`src/rtl/trap_ctrl.sv`:
```
// ============================================================================
// trap_ctrl : machine-mode interrupt entry / mret return sequencer
// Revision  : 1.0 - initial release
// ============================================================================
`default_nettype none

module trap_ctrl #(
  parameter int DW           = 32,
  parameter int DRAIN_CYCLES = 2,
  parameter int CAUSE_MTI    = 7,
  parameter int CAUSE_MEI    = 11
) (
  input  logic          clk,
  input  logic          rst_n,
  input  logic          timer_pend,
  input  logic          ext_pend,
  input  logic          mstatus_mie,
  input  logic          is_mret,
  input  logic          pipe_stall,
  input  logic [DW-1:0] pc_in,
  input  logic [DW-1:0] mtvec,
  input  logic [DW-1:0] mepc,
  output logic          stall_req,
  output logic          trap_we,
  output logic          mret_we,
  output logic [DW-1:0] mepc_wdata,
  output logic [DW-1:0] mcause_wdata,
  output logic          pc_redirect,
  output logic [DW-1:0] pc_target,
  output logic          flush,
  output logic          busy
);

  localparam int CW = 4;

  localparam logic [DW-1:0] INT_FLAG   = {1'b1, {(DW-1){1'b0}}};
  localparam logic [DW-1:0] MCAUSE_MTI = INT_FLAG | DW'(CAUSE_MTI);
  localparam logic [DW-1:0] MCAUSE_MEI = INT_FLAG | DW'(CAUSE_MEI);
  localparam logic [CW-1:0] DRAIN_LOAD = CW'(DRAIN_CYCLES);

  typedef enum logic [1:0] {
    ST_IDLE  = 2'd0,
    ST_DRAIN = 2'd1,
    ST_TRAP  = 2'd2,
    ST_MRET  = 2'd3
  } state_t;

  state_t        state_q, state_d;
  logic [CW-1:0] cnt_q, cnt_d;
  logic [DW-1:0] epc_q, epc_d;
  logic [DW-1:0] mcause_q, mcause_d;

  logic          irq;
  logic [DW-1:0] vec_base;
  logic [DW-1:0] vec_target;

  assign irq = mstatus_mie & (timer_pend | ext_pend);

  always_ff @(posedge clk) begin
    if (!rst_n) begin
      state_q  <= ST_IDLE;
      cnt_q    <= '0;
      epc_q    <= '0;
      mcause_q <= '0;
    end else begin
      state_q  <= state_d;
      cnt_q    <= cnt_d;
      epc_q    <= epc_d;
      mcause_q <= mcause_d;
    end
  end

  // Once DRAIN is entered the trap is committed; pend/MIE are no longer looked at.
  always_comb begin
    state_d  = state_q;
    cnt_d    = cnt_q;
    epc_d    = epc_q;
    mcause_d = mcause_q;
    unique case (state_q)
      ST_IDLE: begin
        if (irq && !pipe_stall) begin
          state_d  = ST_DRAIN;
          cnt_d    = DRAIN_LOAD;
          epc_d    = pc_in;
          mcause_d = ext_pend ? MCAUSE_MEI : MCAUSE_MTI;
        end else if (is_mret && !pipe_stall) begin
          state_d = ST_MRET;
        end
      end
      ST_DRAIN: begin
        if (!pipe_stall) begin
          if (cnt_q == CW'(1)) begin
            state_d = ST_TRAP;
            cnt_d   = '0;
          end else begin
            cnt_d = cnt_q - CW'(1);
          end
        end
      end
      ST_TRAP: state_d = ST_IDLE;
      ST_MRET: state_d = ST_IDLE;
      default: state_d = ST_IDLE;
    endcase
  end

  // Vectored mode offsets by 4*cause; the interrupt flag is shifted out here.
  assign vec_base   = {mtvec[DW-1:2], 2'b00};
  assign vec_target = mtvec[0] ? (vec_base + {mcause_q[DW-3:0], 2'b00}) : vec_base;

  always_comb begin
    stall_req   = 1'b0;
    trap_we     = 1'b0;
    mret_we     = 1'b0;
    pc_redirect = 1'b0;
    flush       = 1'b0;
    busy        = 1'b0;
    pc_target   = '0;
    unique case (state_q)
      ST_DRAIN: begin
        stall_req = 1'b1;
        busy      = 1'b1;
      end
      ST_TRAP: begin
        stall_req   = 1'b1;
        busy        = 1'b1;
        trap_we     = 1'b1;
        pc_redirect = 1'b1;
        flush       = 1'b1;
        pc_target   = vec_target;
      end
      ST_MRET: begin
        stall_req   = 1'b1;
        busy        = 1'b1;
        mret_we     = 1'b1;
        pc_redirect = 1'b1;
        flush       = 1'b1;
        pc_target   = mepc;
      end
      default: ;
    endcase
  end

  assign mepc_wdata   = epc_q;
  assign mcause_wdata = mcause_q;

endmodule

`default_nettype wire

```
`config.mk`:
```
export PLATFORM = asap7
export DESIGN_NAME = trap_ctrl
export DESIGN_NICKNAME = d
export VERILOG_FILES = /design/src/rtl/trap_ctrl.sv
export SDC_FILE = /design/constraint.sdc
export NUM_CORES = 1
export LEC_CHECK = 0
export BUFFER_PORTS_ARGS = -buffer_cell BUFx2_ASAP7_75t_R
export CAP_MARGIN = 10
export CORE_UTILIZATION = 50
export CORNER = WC
export CTS_CLUSTER_DIAMETER = 40
export DETAILED_ROUTE_END_ITERATION = 8
export HOLD_SLACK_MARGIN = 2.0
export PLACE_DENSITY = 0.88
export SYNTH_ARGS = -nofsm -noshare
export SYNTH_HDL_FRONTEND = slang
export SYNTH_SLANG_ARGS = --single-unit
```
`constraint.sdc`:
```
# times in ps, capacitances in fF
create_clock -name clk -period 854 [get_ports clk]
set_clock_uncertainty 10 [all_clocks]
set_input_delay 42.7 -clock clk [delete_from_list [all_inputs] [get_ports clk]]
set_output_delay 42.7 -clock clk [all_outputs]
set_load 3 [all_outputs]
```
# Word-level counts from Yosys, hierarchy flattened
# Cells that the tools add are included.
# Widths: inputs -> output; s select.
# word_totals
regBits	70
latchBits	0
ram_bits	0
rom_bits	0
inputBits	103
output_inout_bits	102
elab_cells	42
memories	0
# classes
add_sub_neg	2
n_mul	0
div	0
order_cmp	0
n_eq_ne	8
n_shift	0
mux	16
bitwise	2
n_reduce_logical	10
# ops
op	count
$pmux 32 s2	1
$add 32x32->32	1
$mux 32	1
$mux 4	4
$mux 2	4
$pmux 4 s2	1
$ne 2x2->1 const B	3
$pmux 2 s3	1
$reduce_and 3->1	2
$eq 2x2->1 const B	2
$eq 4x1->1 const B	1
$mux 1	4
$sub 4x1->4 const B	1
$ne 3x3->1 const B	1
$reduce_or 3->1	1
$eq 2x1->1 const B	1
$logic_and 1x1->1	2
$logic_not 2->1	1
$reduce_and 2->1	1
$reduce_bool 2->1	1
$reduce_or 2->1	1
$and 1x1->1	1
$logic_not 1->1	1
$or 1x1->1	1

# Depth between registers and ports, before layout
# Gate-level depths: netlist of run 1.
# logic_depth
word_depth	5
ltp_mapped	8
mapped_depth_nobuf	6

# Worst setup path after synthesis of run 1
# Ideal clock, no wire load.
# synth_path
path_kind	flip-flop to output port
from	reg mcause_q[2] (netlist: mcause_wdata[2])
to	out pc_target[9]
arrival_ps	404.5
t_required_ps	801.3
setup_slack_ps	396.8
stages_incl_launch_ff	8
path_buffers	1
path_cell_list	DFFHQNx1 INVx4 OA211x2 AO221x2 BUFx6f NAND2x1 XNOR2x2 AO22x2
# synth_between
elab_chain_cells	3
# synth_rtl
element	line	text
start: declaration	51	logic [DW-1:0] mcause_q, mcause_d;
start signal: assignment	69	mcause_q <= mcause_d;
$add 32x32->32	108	assign vec_target = mtvec[0] ? (vec_base + {mcause_q[DW-3:0], 2'b00}) : vec_base;
$mux 32	108	
$pmux 32 s2	118	unique case (state_q)
end: declaration	29	output logic [DW-1:0] pc_target,
# No other way between the ends.

# Final worst setup path of run 1
# layout_path
from	reg state_q[0]
to	out pc_target[5]
# layout_between
elab_chain_cells	2
word_cells_on_any_way	3
classes_between	eq/ne: 2; mux: 1
# layout_rtl
element	line	text
start: declaration	48	state_t state_q, state_d;
start signal: assignment	66	state_q <= state_d;
$eq 2x2->1	118	
$pmux 32 s2 *	118	
# Mark *: on every way between the ends. The rest lies on a longest branch, timed or not.

==> run_summary.xml, run 1 <==
<?xml version="1.0" encoding="UTF-8"?>
<metrics>
  <group name="cts">
    <metric name="post_cts.resized_instances" unit="">0</metric>
    <metric name="clock_sink_count" unit="">41</metric>
    <metric name="max-clock-path-buffers" unit="">2</metric>
    <metric name="post_cts_setup_repair_buffer_count" unit="">0</metric>
    <metric name="cts-hold-fix-buffers" unit="">1</metric>
    <metric name="cts_tree" unit="">built</metric>
    <metric name="worst_skew_late_latency" unit="ps">80</metric>
    <metric name="clockRootBuffer" unit="">BUFx2_ASAP7_75t_R</metric>
    <metric name="h_tree_depth" unit="">2</metric>
    <metric name="worst_setup_hold_path_clk_slew" unit="ps">58</metric>
    <metric name="tritoncts.num_buffers" unit="">5</metric>
  </group>
  <group name="grt">
    <metric name="first_global_vias" unit="">3686</metric>
    <metric name="grt_max_degree" unit="">42</metric>
    <metric name="first_pass_grt_wire_length" unit="um">1696</metric>
    <metric name="grt_util_all_layers" unit="%">9.364</metric>
    <metric name="grt_overflow" unit="">0</metric>
  </group>
  <group name="die">
    <metric name="std_cell_rows" unit="">35</metric>
    <metric name="core_region_area" unit="um2">90.32</metric>
    <metric name="floorplan.die.height" unit="um">11.62</metric>
    <metric name="floorplan.die_area" unit="um2">135.0</metric>
    <metric name="floorplan.initialDensity" unit="%">51.20</metric>
    <metric name="die_w" unit="um">11.62</metric>
    <metric name="boundaryPins" unit="">205</metric>
  </group>
  <group name="detailed_routing">
    <metric name="detail_routed_via_count_per_cell" unit="">6.544</metric>
    <metric name="detail-route-antenna-nets" unit="">0</metric>
    <metric name="detailedRoute.firstPassIterationCount" unit="">3</metric>
    <metric name="post_drt_wl_per_cell" unit="um">1.871</metric>
    <metric name="drc" unit="">0</metric>
    <metric name="wl" unit="um">1100</metric>
    <metric name="vias_after_detailed_routing" unit="">3848</metric>
    <metric name="drt_iter0_drcs" unit="">70</metric>
  </group>
  <group name="sta">
    <metric name="period_minus_slack" unit="ps">623.3</metric>
    <metric name="setup-violations-final" unit="">0</metric>
    <metric name="worst-slew-pin-transition" unit="ps">240.3</metric>
    <metric name="fmax" unit="MHz">1604</metric>
    <metric name="slew_headroom" unit="%">24.92</metric>
    <metric name="final.setup.tns" unit="ps">0</metric>
    <metric name="setup_repair_after_global_routing_missed_its_margin" unit="">no</metric>
    <metric name="worst_hold_slack" unit="ps">10.67</metric>
    <metric name="final_min_period_over_clock_period" unit="%">72.99</metric>
    <metric name="fin_ws" unit="ps">230.7</metric>
    <metric name="hold_violations" unit="">0</metric>
    <metric name="finalMaxSlewViolations" unit="">0</metric>
  </group>
  <group name="power_and_ir_drop">
    <metric name="pwr-share-seq" unit="%">44.0</metric>
    <metric name="total_power_density_per_cell_area" unit="mW/mm2">2066</metric>
    <metric name="internal_power" unit="W">0.00008023</metric>
    <metric name="p_leak" unit="nW">752.6</metric>
    <metric name="power.switching_fraction" unit="%">30.05</metric>
    <metric name="ir_drop" unit="uV">933.5</metric>
    <metric name="switching_power" unit="W">0.00003479</metric>
    <metric name="share_clk_of_total_power" unit="%">23.7</metric>
    <metric name="power.share.combinational" unit="%">32.3</metric>
  </group>
  <group name="synth">
    <metric name="synth_cell_type_count" unit="">36</metric>
    <metric name="netlist_top_cells_area" unit="">DFFHQNx1_ASAP7_75t_R (26%), BUFx2_ASAP7_75t_R (9.9%), OA211x2_ASAP7_75t_R (9.3%)</metric>
    <metric name="syn_area_per_cell" unit="um2">0.1168</metric>
    <metric name="syn_inst" unit="">396</metric>
    <metric name="yosys.area.top_type_share" unit="%">25.85</metric>
    <metric name="postSynthRegisterBits" unit="">41</metric>
    <metric name="syn_area" unit="um2">46.25</metric>
    <metric name="library_cell_occupying_the_most_area_in_the_post_synthesis_netlist" unit="">DFFHQNx1_ASAP7_75t_R</metric>
    <metric name="synth_sequential_area_ratio" unit="%">25.85</metric>
    <metric name="yosysWarnings" unit="">1</metric>
  </group>
  <group name="final_layout">
    <metric name="count_of_fill_cells_added_during_filler_insertion" unit="">507</metric>
    <metric name="share_of_final_layout_standard_cells_stronger_than_drive_strength_1" unit="%">63.32</metric>
    <metric name="sequential_cell_area" unit="um2">11.96</metric>
    <metric name="antenna-diode-count" unit="">0</metric>
    <metric name="layout_commonest_cell" unit="">BUFx2_ASAP7_75t_R</metric>
    <metric name="area_of_the_multi_input_gates" unit="um2">25.03</metric>
    <metric name="finalCoreUtilization" unit="%">62.03</metric>
    <metric name="layout.cells.most_common_list" unit="">BUFx2_ASAP7_75t_R (184), DFFHQNx1_ASAP7_75t_R (41), INVx1_ASAP7_75t_R (39), OA211x2_ASAP7_75t_R (37), OR2x2_ASAP7_75t_R (32)</metric>
    <metric name="area_growth_from_synthesis_to_final_layout" unit="%">21.15</metric>
    <metric name="num-nets-final" unit="">620</metric>
    <metric name="finish.instance_area" unit="um2">56.03</metric>
  </group>
  <group name="placed_design">
    <metric name="gpl.final_weighted_congestion" unit="">0.5624</metric>
    <metric name="placed_cell_area" unit="um2">55.11</metric>
    <metric name="io_buffers" unit="">176</metric>
    <metric name="dp_hpwl" unit="um">899.8</metric>
    <metric name="post-place-ws" unit="ps">326.1</metric>
  </group>
  <group name="worst_setup_path">
    <metric name="criticalPathCategory" unit="">reg2out</metric>
    <metric name="critPathArrivalTime" unit="ps">571</metric>
    <metric name="critPathMaxFanout" unit="">25</metric>
    <metric name="crit_required" unit="ps">801</metric>
    <metric name="setup.worst_path.end_class" unit="">primary output</metric>
    <metric name="setup.worst_path.start_class" unit="">flop</metric>
  </group>
  <group name="min_path">
    <metric name="min_path_type" unit="">in2reg</metric>
  </group>
  <group name="job">
    <metric name="drv_cap" unit="">0</metric>
  </group>
  <group name="outcome">
    <metric name="status" unit="">finished, final reports clean</metric>
  </group>
</metrics>
## worst paths after layout
path	start	to	slack, ps	cells after the start
setup / recovery	state_q[0]	pc_target[5]	231	4
hold / removal	pipe_stall	state_q[0]	11	3
setup reg to reg	state_q[0]	mepc_wdata[16]	320	5
hold reg to reg	state_q[1]	state_q[1]	98	1
## flip-flops by register name, summed over array words and instances, names as in the netlist
| name | cells |
|---|---|
| mepc_wdata | 32 |
| state_q | 2 |
| cnt_q | 4 |
| mcause_wdata | 3 |
## worst max-delay path: stages, from the launching register on
cell                  delay, ps
DFFHQNx1_ASAP7_75t_R        175
NOR2x1_ASAP7_75t_R          156
AO32x1_ASAP7_75t_R           84
AO21x1_ASAP7_75t_R           34
BUFx2_ASAP7_75t_R            37
## power by group through the flow
| stage | Clock (W) | Combinational (W) | Sequential (W) |
|---|---|---|---|
| floorplan | 0 | 0.0000303 | 0.0000522 |
| global placement | 0 | 0.0000367 | 0.0000528 |
| detailed placement | 0 | 0.0000371 | 0.0000529 |
| CTS | 0.0000275 | 0.0000373 | 0.0000510 |
| global route | 0.0000289 | 0.0000390 | 0.0000512 |
| finish | 0.0000275 | 0.0000374 | 0.0000509 |
## cells by family (layout without fill, tap and decap cells)
logic type | Yosys count | count (layout) | synth area share (%)
fa+ha+maj | 1 | 1 | 0.2837
simple gates | 101 | 101 | 20.24
buf+inv | 133 | 229 | 19.92
other cells | 1 | 27 | 0.09458
flops | 41 | 41 | 25.85
xor+xnor | 30 | 30 | 10.75
compound gates | 89 | 89 | 22.86
## Yosys cell counts
cell	number
AND2x2_ASAP7_75t_R	8
AND3x1_ASAP7_75t_R	21
AND3x2_ASAP7_75t_R	2
AND4x1_ASAP7_75t_R	16
AND4x2_ASAP7_75t_R	4
AND5x1_ASAP7_75t_R	3
AO21x1_ASAP7_75t_R	5
AO221x2_ASAP7_75t_R	1
AO22x1_ASAP7_75t_R	4
AO22x2_ASAP7_75t_R	14
AO32x1_ASAP7_75t_R	4
AOI211x1_ASAP7_75t_R	1
AOI21x1_ASAP7_75t_R	1
BUFx2_ASAP7_75t_R	63
BUFx3_ASAP7_75t_R	21
BUFx4f_ASAP7_75t_R	3
BUFx6f_ASAP7_75t_R	3
DFFHQNx1_ASAP7_75t_R	41
INVx1_ASAP7_75t_R	39
INVx2_ASAP7_75t_R	1
INVx3_ASAP7_75t_R	2
INVx4_ASAP7_75t_R	1
MAJx2_ASAP7_75t_R	1
NAND2x1_ASAP7_75t_R	7
NAND2x2_ASAP7_75t_R	1
NOR2x1_ASAP7_75t_R	4
OA211x2_ASAP7_75t_R	37
OA21x2_ASAP7_75t_R	18
OA22x2_ASAP7_75t_R	1
OAI21x1_ASAP7_75t_R	3
OR2x2_ASAP7_75t_R	32
OR3x1_ASAP7_75t_R	3
TIELOx1_ASAP7_75t_R	1
XNOR2x2_ASAP7_75t_R	10
XOR2x1_ASAP7_75t_R	11
XOR2x2_ASAP7_75t_R	9
## final cells by class
type / count / area share, %
Timing Repair Buffer: 178 / 23.16
Clock buffer: 8 / 1.509
Sequential cell: 41 / 21.34
Multi-Input combinational cell: 221 / 44.68
Inverter: 43 / 3.565
Tap cell: 70 / 3.643
Tie cell: 27 / 2.108
## routing by layer
layer / GRT usage, % / up-vias / part of all wire (%) / wire, um
M3: 16.31 / 343 / 41 / 453
M1: - / 1482 / - / -
M4: 5.321 / 87 / 17 / 186
M6: 0 / 0 / 0 / 0
M7: 0 / - / 0 / 0
M5: 3.428 / 0 / 5.7 / 63
M2: 21.29 / 1936 / 36 / 397
## metrics by stage
step                      std cells   power [W]
after floorplan                 422  0.00008254
after global placement          579  0.00008954
after detailed placement        579  0.00009002
after CTS                       588   0.0001158
after global routing            588   0.0001191
final                           588   0.0001158
No activity file was read; power rests on OpenSTA's default activity.
==> run 2, diff against run 1 <==
CORE_UTILIZATION = 42   (was 50)
PLACE_DENSITY = 0.79   (was 0.88)
clock period = 570 ps   (was 854 ps; I/O delays follow)
==> run 2 against run 1 <==
Critical endpoint is now pc_target[15]. Core utilization down 8.4 points. Sequential power is 49% higher. First-iteration DRC count decreased by 39%. Register-to-register slack worse by 210 ps.
==> run_summary.xml, run 2 (same netlist as run 1, synthesis figures left out) <==
<?xml version="1.0" encoding="UTF-8"?>
<metrics>
  <group name="die">
    <metric name="boundaryPins" unit="">205</metric>
    <metric name="floorplan.die_area" unit="um2">156.1</metric>
    <metric name="core_region_area" unit="um2">106.9</metric>
    <metric name="std_cell_rows" unit="">38</metric>
    <metric name="floorplan.die.height" unit="um">12.49</metric>
    <metric name="die_w" unit="um">12.49</metric>
    <metric name="floorplan.initialDensity" unit="%">43.25</metric>
  </group>
  <group name="detailed_routing">
    <metric name="drt_iter0_drcs" unit="">43</metric>
    <metric name="routed.top_layer" unit="">M5</metric>
    <metric name="routed_wl_m3" unit="um">467</metric>
    <metric name="wl_m2" unit="um">417</metric>
    <metric name="drc" unit="">0</metric>
    <metric name="detailedRoute.firstPassIterationCount" unit="">3</metric>
    <metric name="detail-route-antenna-nets" unit="">0</metric>
    <metric name="vias_after_detailed_routing" unit="">3894</metric>
    <metric name="post_drt_wl_per_cell" unit="um">1.917</metric>
    <metric name="detail_routed_via_count_per_cell" unit="">6.436</metric>
    <metric name="m4RoutedLength" unit="um">211</metric>
    <metric name="wl" unit="um">1160</metric>
  </group>
  <group name="worst_setup_path">
    <metric name="crit_required" unit="ps">532</metric>
    <metric name="setup.worst_path.start_class" unit="">flop</metric>
    <metric name="critPathMaxFanout" unit="">6</metric>
    <metric name="criticalPathCategory" unit="">reg2out</metric>
    <metric name="setup.worst_path.end_class" unit="">primary output</metric>
    <metric name="critPathArrivalTime" unit="ps">511</metric>
    <metric name="worstSetupStartpoint" unit="">mcause_wdata[2]</metric>
    <metric name="r2r-start" unit="">state_q[0]</metric>
  </group>
  <group name="final_layout">
    <metric name="layout_commonest_cell" unit="">BUFx2_ASAP7_75t_R</metric>
    <metric name="num-nets-final" unit="">631</metric>
    <metric name="area_growth_from_synthesis_to_final_layout" unit="%">23.96</metric>
    <metric name="antenna-diode-count" unit="">0</metric>
    <metric name="layout.cells.most_common_list" unit="">BUFx2_ASAP7_75t_R (192), DFFHQNx1_ASAP7_75t_R (41), INVx1_ASAP7_75t_R (39), OA211x2_ASAP7_75t_R (37), OR2x2_ASAP7_75t_R (32)</metric>
    <metric name="largest_reg_flops" unit="">32</metric>
    <metric name="share_of_final_layout_standard_cells_stronger_than_drive_strength_1" unit="%">64.08</metric>
  </group>
  <group name="min_path">
    <metric name="worst_min_delay_path_startpoint" unit="">pc_in[4]</metric>
    <metric name="min_path_type" unit="">in2reg</metric>
  </group>
  <group name="cts">
    <metric name="h_tree_depth" unit="">2</metric>
    <metric name="worst_setup_hold_path_clk_slew" unit="ps">62</metric>
    <metric name="max-clock-path-buffers" unit="">2</metric>
    <metric name="clock_sink_count" unit="">41</metric>
    <metric name="cts_tree" unit="">built</metric>
    <metric name="clockRootBuffer" unit="">BUFx2_ASAP7_75t_R</metric>
    <metric name="worst_skew_late_latency" unit="ps">80</metric>
    <metric name="tritoncts.num_buffers" unit="">5</metric>
  </group>
  <group name="sta">
    <metric name="worst_hold_slack" unit="ps">10.23</metric>
    <metric name="final.setup.tns" unit="ps">0</metric>
    <metric name="setup-violations-final" unit="">0</metric>
    <metric name="finalMaxSlewViolations" unit="">0</metric>
    <metric name="final_min_period_over_clock_period" unit="%">96.33</metric>
    <metric name="period_minus_slack" unit="ps">549.1</metric>
    <metric name="slew_headroom" unit="%">25.23</metric>
    <metric name="fmax" unit="MHz">1821</metric>
    <metric name="worst-slew-pin-transition" unit="ps">239.3</metric>
    <metric name="hold_violations" unit="">0</metric>
    <metric name="setup_repair_after_global_routing_missed_its_margin" unit="">no</metric>
  </group>
  <group name="placed_design">
    <metric name="gpl.final_weighted_congestion" unit="">0.5505</metric>
    <metric name="dp_hpwl" unit="um">907.5</metric>
    <metric name="io_buffers" unit="">176</metric>
  </group>
  <group name="grt">
    <metric name="grt_util_all_layers" unit="%">8.558</metric>
    <metric name="first_global_vias" unit="">3740</metric>
    <metric name="grt_max_degree" unit="">42</metric>
    <metric name="grt_overflow" unit="">0</metric>
    <metric name="first_pass_grt_wire_length" unit="um">1749</metric>
  </group>
  <group name="job">
    <metric name="drv_cap" unit="">0</metric>
  </group>
  <group name="outcome">
    <metric name="status" unit="">finished, final reports clean</metric>
  </group>
  <group name="power_and_ir_drop">
    <metric name="p_leak" unit="nW">770.8</metric>
    <metric name="ir_drop" unit="uV">1383</metric>
    <metric name="total_power_density_per_cell_area" unit="mW/mm2">3140</metric>
  </group>
</metrics>
==> run 2: layout make-up <==
cell class | instances | area (um2)
Clock buffer | 7 | 0.9185
Clock inverter | 1 | 0.07290
Fill cell | 543 | 49.60
Inverter | 43 | 1.997
Multi-Input combinational cell | 223 | 25.35
Sequential cell | 41 | 11.96
Tap cell | 76 | 2.216
Tie cell | 27 | 1.181
Timing Repair Buffer | 187 | 13.63
==> run 2: critical path, cell delays in order (launching register included) <==
cell                  delay [ps]
DFFHQNx1_ASAP7_75t_R         106
INVx4_ASAP7_75t_R             20
OA211x2_ASAP7_75t_R           61
AO221x2_ASAP7_75t_R           76
NAND2x1_ASAP7_75t_R           31
XNOR2x2_ASAP7_75t_R           58
AO22x2_ASAP7_75t_R            39
BUFx2_ASAP7_75t_R             38
==> run 2: final timing paths <==
check                     to  cells past startpoint  slack (ps)
max reg2reg  mcause_wdata[3]                      5         115
min reg2reg       state_q[1]                      1         100
max            pc_target[15]                      7          21
min            mepc_wdata[4]                      3          10
==> run 2: routing by layer <==
metal  up-vias  global-route usage (%)
M7           -                       0
M4          79                   5.681
M5           0                   2.788
M1        1513                       -
M2        1958                   18.54
M6           0                       0
M3         344                   15.30
==> run 2: report_power, final <==
part / total [W] / internal [W] / switching (W)
Combinational: 0.0000579 / 0.0000280 / 0.0000293
Sequential: 0.0000757 / 0.0000733 / 0.00000230
Clock: 0.0000463 / 0.0000239 / 0.0000224
Total: 0.000180 / 0.000125 / 0.0000540
==> run 2: per-stage QoR <==
stage | cell area [um2] | instances | util (%) | total power [W] | worst slack, ps
6_report | 57.33 | 605 | 53.61 | 0.0001800 | 20.92
5_1_grt | 57.33 | 605 | 53.61 | 0.0001855 | 2.713
4_1_cts | 57.17 | 603 | 53.46 | 0.0001809 | 11.11
3_5_place_dp | 55.43 | 587 | 51.84 | 0.0001348 | 73.87
3_3_place_gp | 55.43 | 587 | 51.84 | 0.0001342 | 77.58
2_1_floorplan | 47.39 | 422 | - | 0.0001233 | 127.0
==> run 2: repair_timing <==
item	in CTS	in global routing
hold endpoints to repair	3	1
setup endpoints to repair	26	5
gates cloned	2	0
pin swaps	0	3
resized for setup	1	1
setup buffers	2	1
hold buffers	4	1
==> run 3, diff against run 2 <==
GPL_TIMING_DRIVEN = 0   (was default)
HOLD_SLACK_MARGIN = default   (was 2.0)
==> run 3 against run 2 <==
Routed wire length up 4.1%. Die area unchanged. Design area up 13%. Worst hold slack better by 1.1 ps. Fmax down 3.1%. Sequential cell count unchanged. Core utilization up 7.0 points. Critical path type unchanged.
==> run_summary.xml, run 3 (same netlist as run 1, synthesis figures left out) <==
<?xml version="1.0" encoding="UTF-8"?>
<metrics>
  <group name="sta">
    <metric name="period_minus_slack" unit="ps">566.7</metric>
    <metric name="finalMaxSlewViolations" unit="">0</metric>
    <metric name="setup_repair_after_global_routing_missed_its_margin" unit="">yes</metric>
    <metric name="worst-slew-pin-transition" unit="ps">101.9</metric>
    <metric name="worst_hold_slack" unit="ps">11.30</metric>
    <metric name="fmax" unit="MHz">1765</metric>
    <metric name="slew_headroom" unit="%">68.16</metric>
    <metric name="setup-violations-final" unit="">0</metric>
    <metric name="final_min_period_over_clock_period" unit="%">99.42</metric>
    <metric name="final.setup.tns" unit="ps">0</metric>
    <metric name="hold_violations" unit="">0</metric>
  </group>
  <group name="cts">
    <metric name="h_tree_depth" unit="">2</metric>
    <metric name="worst_skew_late_latency" unit="ps">81</metric>
    <metric name="worst_setup_hold_path_clk_slew" unit="ps">59</metric>
    <metric name="tritoncts.num_buffers" unit="">5</metric>
    <metric name="max-clock-path-buffers" unit="">2</metric>
    <metric name="clockRootBuffer" unit="">BUFx2_ASAP7_75t_R</metric>
    <metric name="cts_tree" unit="">built</metric>
    <metric name="clock_sink_count" unit="">41</metric>
  </group>
  <group name="detailed_routing">
    <metric name="drc" unit="">0</metric>
    <metric name="detail-route-antenna-nets" unit="">0</metric>
    <metric name="drt_iter0_drcs" unit="">31</metric>
    <metric name="vias_after_detailed_routing" unit="">4228</metric>
    <metric name="wl" unit="um">1207</metric>
    <metric name="detail_routed_via_count_per_cell" unit="">6.092</metric>
    <metric name="detailedRoute.firstPassIterationCount" unit="">4</metric>
    <metric name="post_drt_wl_per_cell" unit="um">1.739</metric>
  </group>
  <group name="die">
    <metric name="boundaryPins" unit="">205</metric>
    <metric name="die_w" unit="um">12.49</metric>
    <metric name="std_cell_rows" unit="">38</metric>
    <metric name="core_region_area" unit="um2">106.9</metric>
    <metric name="floorplan.die.height" unit="um">12.49</metric>
    <metric name="floorplan.initialDensity" unit="%">43.25</metric>
    <metric name="floorplan.die_area" unit="um2">156.1</metric>
  </group>
  <group name="worst_setup_path">
    <metric name="path_cells" unit="">INVx4, OA211x2, AO221x2, BUFx6f, NAND2x1, XNOR2x2, AO22x2, BUFx3</metric>
    <metric name="reg2reg_setup_slack" unit="ps">132</metric>
    <metric name="cp_slowest_stage_delay" unit="ps">106</metric>
    <metric name="setup.worst_path.end_class" unit="">primary output</metric>
    <metric name="critPathMaxFanout" unit="">7</metric>
    <metric name="setup.worst_path.start_class" unit="">flop</metric>
    <metric name="crit_required" unit="ps">532</metric>
    <metric name="criticalPathCategory" unit="">reg2out</metric>
    <metric name="critPathArrivalTime" unit="ps">528</metric>
    <metric name="critPathSlowestCell" unit="">DFFHQNx1_ASAP7_75t_R</metric>
  </group>
  <group name="min_path">
    <metric name="min_path_type" unit="">in2reg</metric>
  </group>
  <group name="final_layout">
    <metric name="share_of_final_layout_standard_cells_stronger_than_drive_strength_1" unit="%">69.90</metric>
    <metric name="area_growth_from_synthesis_to_final_layout" unit="%">40.13</metric>
    <metric name="largest_reg_flops" unit="">32</metric>
    <metric name="finish.instance_area" unit="um2">64.81</metric>
    <metric name="antenna-diode-count" unit="">0</metric>
    <metric name="layout_commonest_cell" unit="">BUFx2_ASAP7_75t_R</metric>
    <metric name="num-nets-final" unit="">720</metric>
    <metric name="layout.cells.most_common_list" unit="">BUFx2_ASAP7_75t_R (244), DFFHQNx1_ASAP7_75t_R (41), INVx1_ASAP7_75t_R (39), OA211x2_ASAP7_75t_R (37), OR2x2_ASAP7_75t_R (32)</metric>
    <metric name="count_of_fill_cells_added_during_filler_insertion" unit="">591</metric>
  </group>
  <group name="grt">
    <metric name="grt_max_degree" unit="">14</metric>
    <metric name="grt_overflow" unit="">0</metric>
    <metric name="grt_util_all_layers" unit="%">8.844</metric>
    <metric name="first_pass_grt_wire_length" unit="um">1805</metric>
    <metric name="first_global_vias" unit="">4002</metric>
  </group>
  <group name="power_and_ir_drop">
    <metric name="ir_drop" unit="uV">1153</metric>
    <metric name="p_leak" unit="nW">993.2</metric>
    <metric name="total_power_density_per_cell_area" unit="mW/mm2">2840</metric>
  </group>
  <group name="placed_design">
    <metric name="gpl.final_weighted_congestion" unit="">0.5681</metric>
    <metric name="dp_hpwl" unit="um">1016</metric>
    <metric name="placed_cell_area" unit="um2">62.43</metric>
    <metric name="io_buffers" unit="">176</metric>
  </group>
  <group name="job">
    <metric name="drv_cap" unit="">0</metric>
  </group>
  <group name="outcome">
    <metric name="status" unit="">finished, final reports clean</metric>
  </group>
</metrics>
## run 3: changes by cell type in the layout (fill, tap and decap cells not counted), moves of 2 or more
cell / delta
BUFx6f_ASAP7_75t_R: +7
AO221x2_ASAP7_75t_R: -2
BUFx3_ASAP7_75t_R: +29
NAND2x1_ASAP7_75t_R: -2
NAND2x2_ASAP7_75t_R: +2
BUFx2_ASAP7_75t_R: +52
BUFx4f_ASAP7_75t_R: +3
## run 3: power breakdown
group / total, W / switching, W / internal [W]
clock: 0.0000391 / 0.0000228 / 0.0000163
combinational: 0.0000694 / 0.0000319 / 0.0000367
sequential: 0.0000755 / 0.00000205 / 0.0000734
## run 3: per-layer routing
layer / vias up / global-route usage [%] / routed length, um
M1: 1681 / - / -
M2: 2104 / 18.85 / 409
M3: 366 / 16.14 / 502
M4: 77 / 5.681 / 229
M5: 0 / 2.978 / 66
M6: 0 / 0 / 0
M7: - / 0 / 0
## run 3: layout make-up
| cell class | count | area [um2] | share of cell area [%] |
|---|---|---|---|
| Timing Repair Buffer | 188 | 14.11 | 21.78 |
| Multi-Input combinational cell | 221 | 25.34 | 39.10 |
| Clock inverter | 1 | 0.1021 | 0.1575 |
| Sequential cell | 41 | 11.96 | 18.45 |
| Clock buffer | 7 | 0.6853 | 1.057 |
| Inverter | 43 | 1.997 | 3.082 |
| Tie cell | 27 | 1.181 | 1.822 |
| Buffer | 90 | 7.217 | 11.14 |
| Tap cell | 76 | 2.216 | 3.420 |
## run 3: final timing paths
path | from | to | cells past startpoint
worst min-delay path | rst_n | cnt_q[3] | 3
worst max register to register | state_q[1] | mepc_wdata[23] | 7
worst min register to register | state_q[1] | state_q[1] | 1
worst max-delay path | mcause_wdata[2] | pc_target[18] | 8
## run 3: stage by stage
step	utilization [%]	instances	setup WS (ps)	power, W
after floorplan	-	422	127.0	0.0001233
after global placement	58.39	674	88.44	0.0001448
after detailed placement	58.39	674	82.01	0.0001454
after CTS	59.52	686	-2.751	0.0001832
after global routing	60.61	694	-14.24	0.0001900
final	60.61	694	3.286	0.0001840
## run 3: worst max-delay path, delay by kind of cell (launching register included)
kind            cells  cell delay (ps)
flops               1              106
compound gates      3              168
buf+inv             3               92
xor+xnor            1               56
simple gates        1               22
## run 3: timing repair
action / 4_1_cts / 5_1_grt
pin swaps: 0 / 4
hold buffers: 0 / 2
hold endpoints to repair: 0 / 2
setup buffers: 3 / 5
cloned: 1 / 1
resized for setup: 3 / 17
setup endpoints to repair: 18 / 23
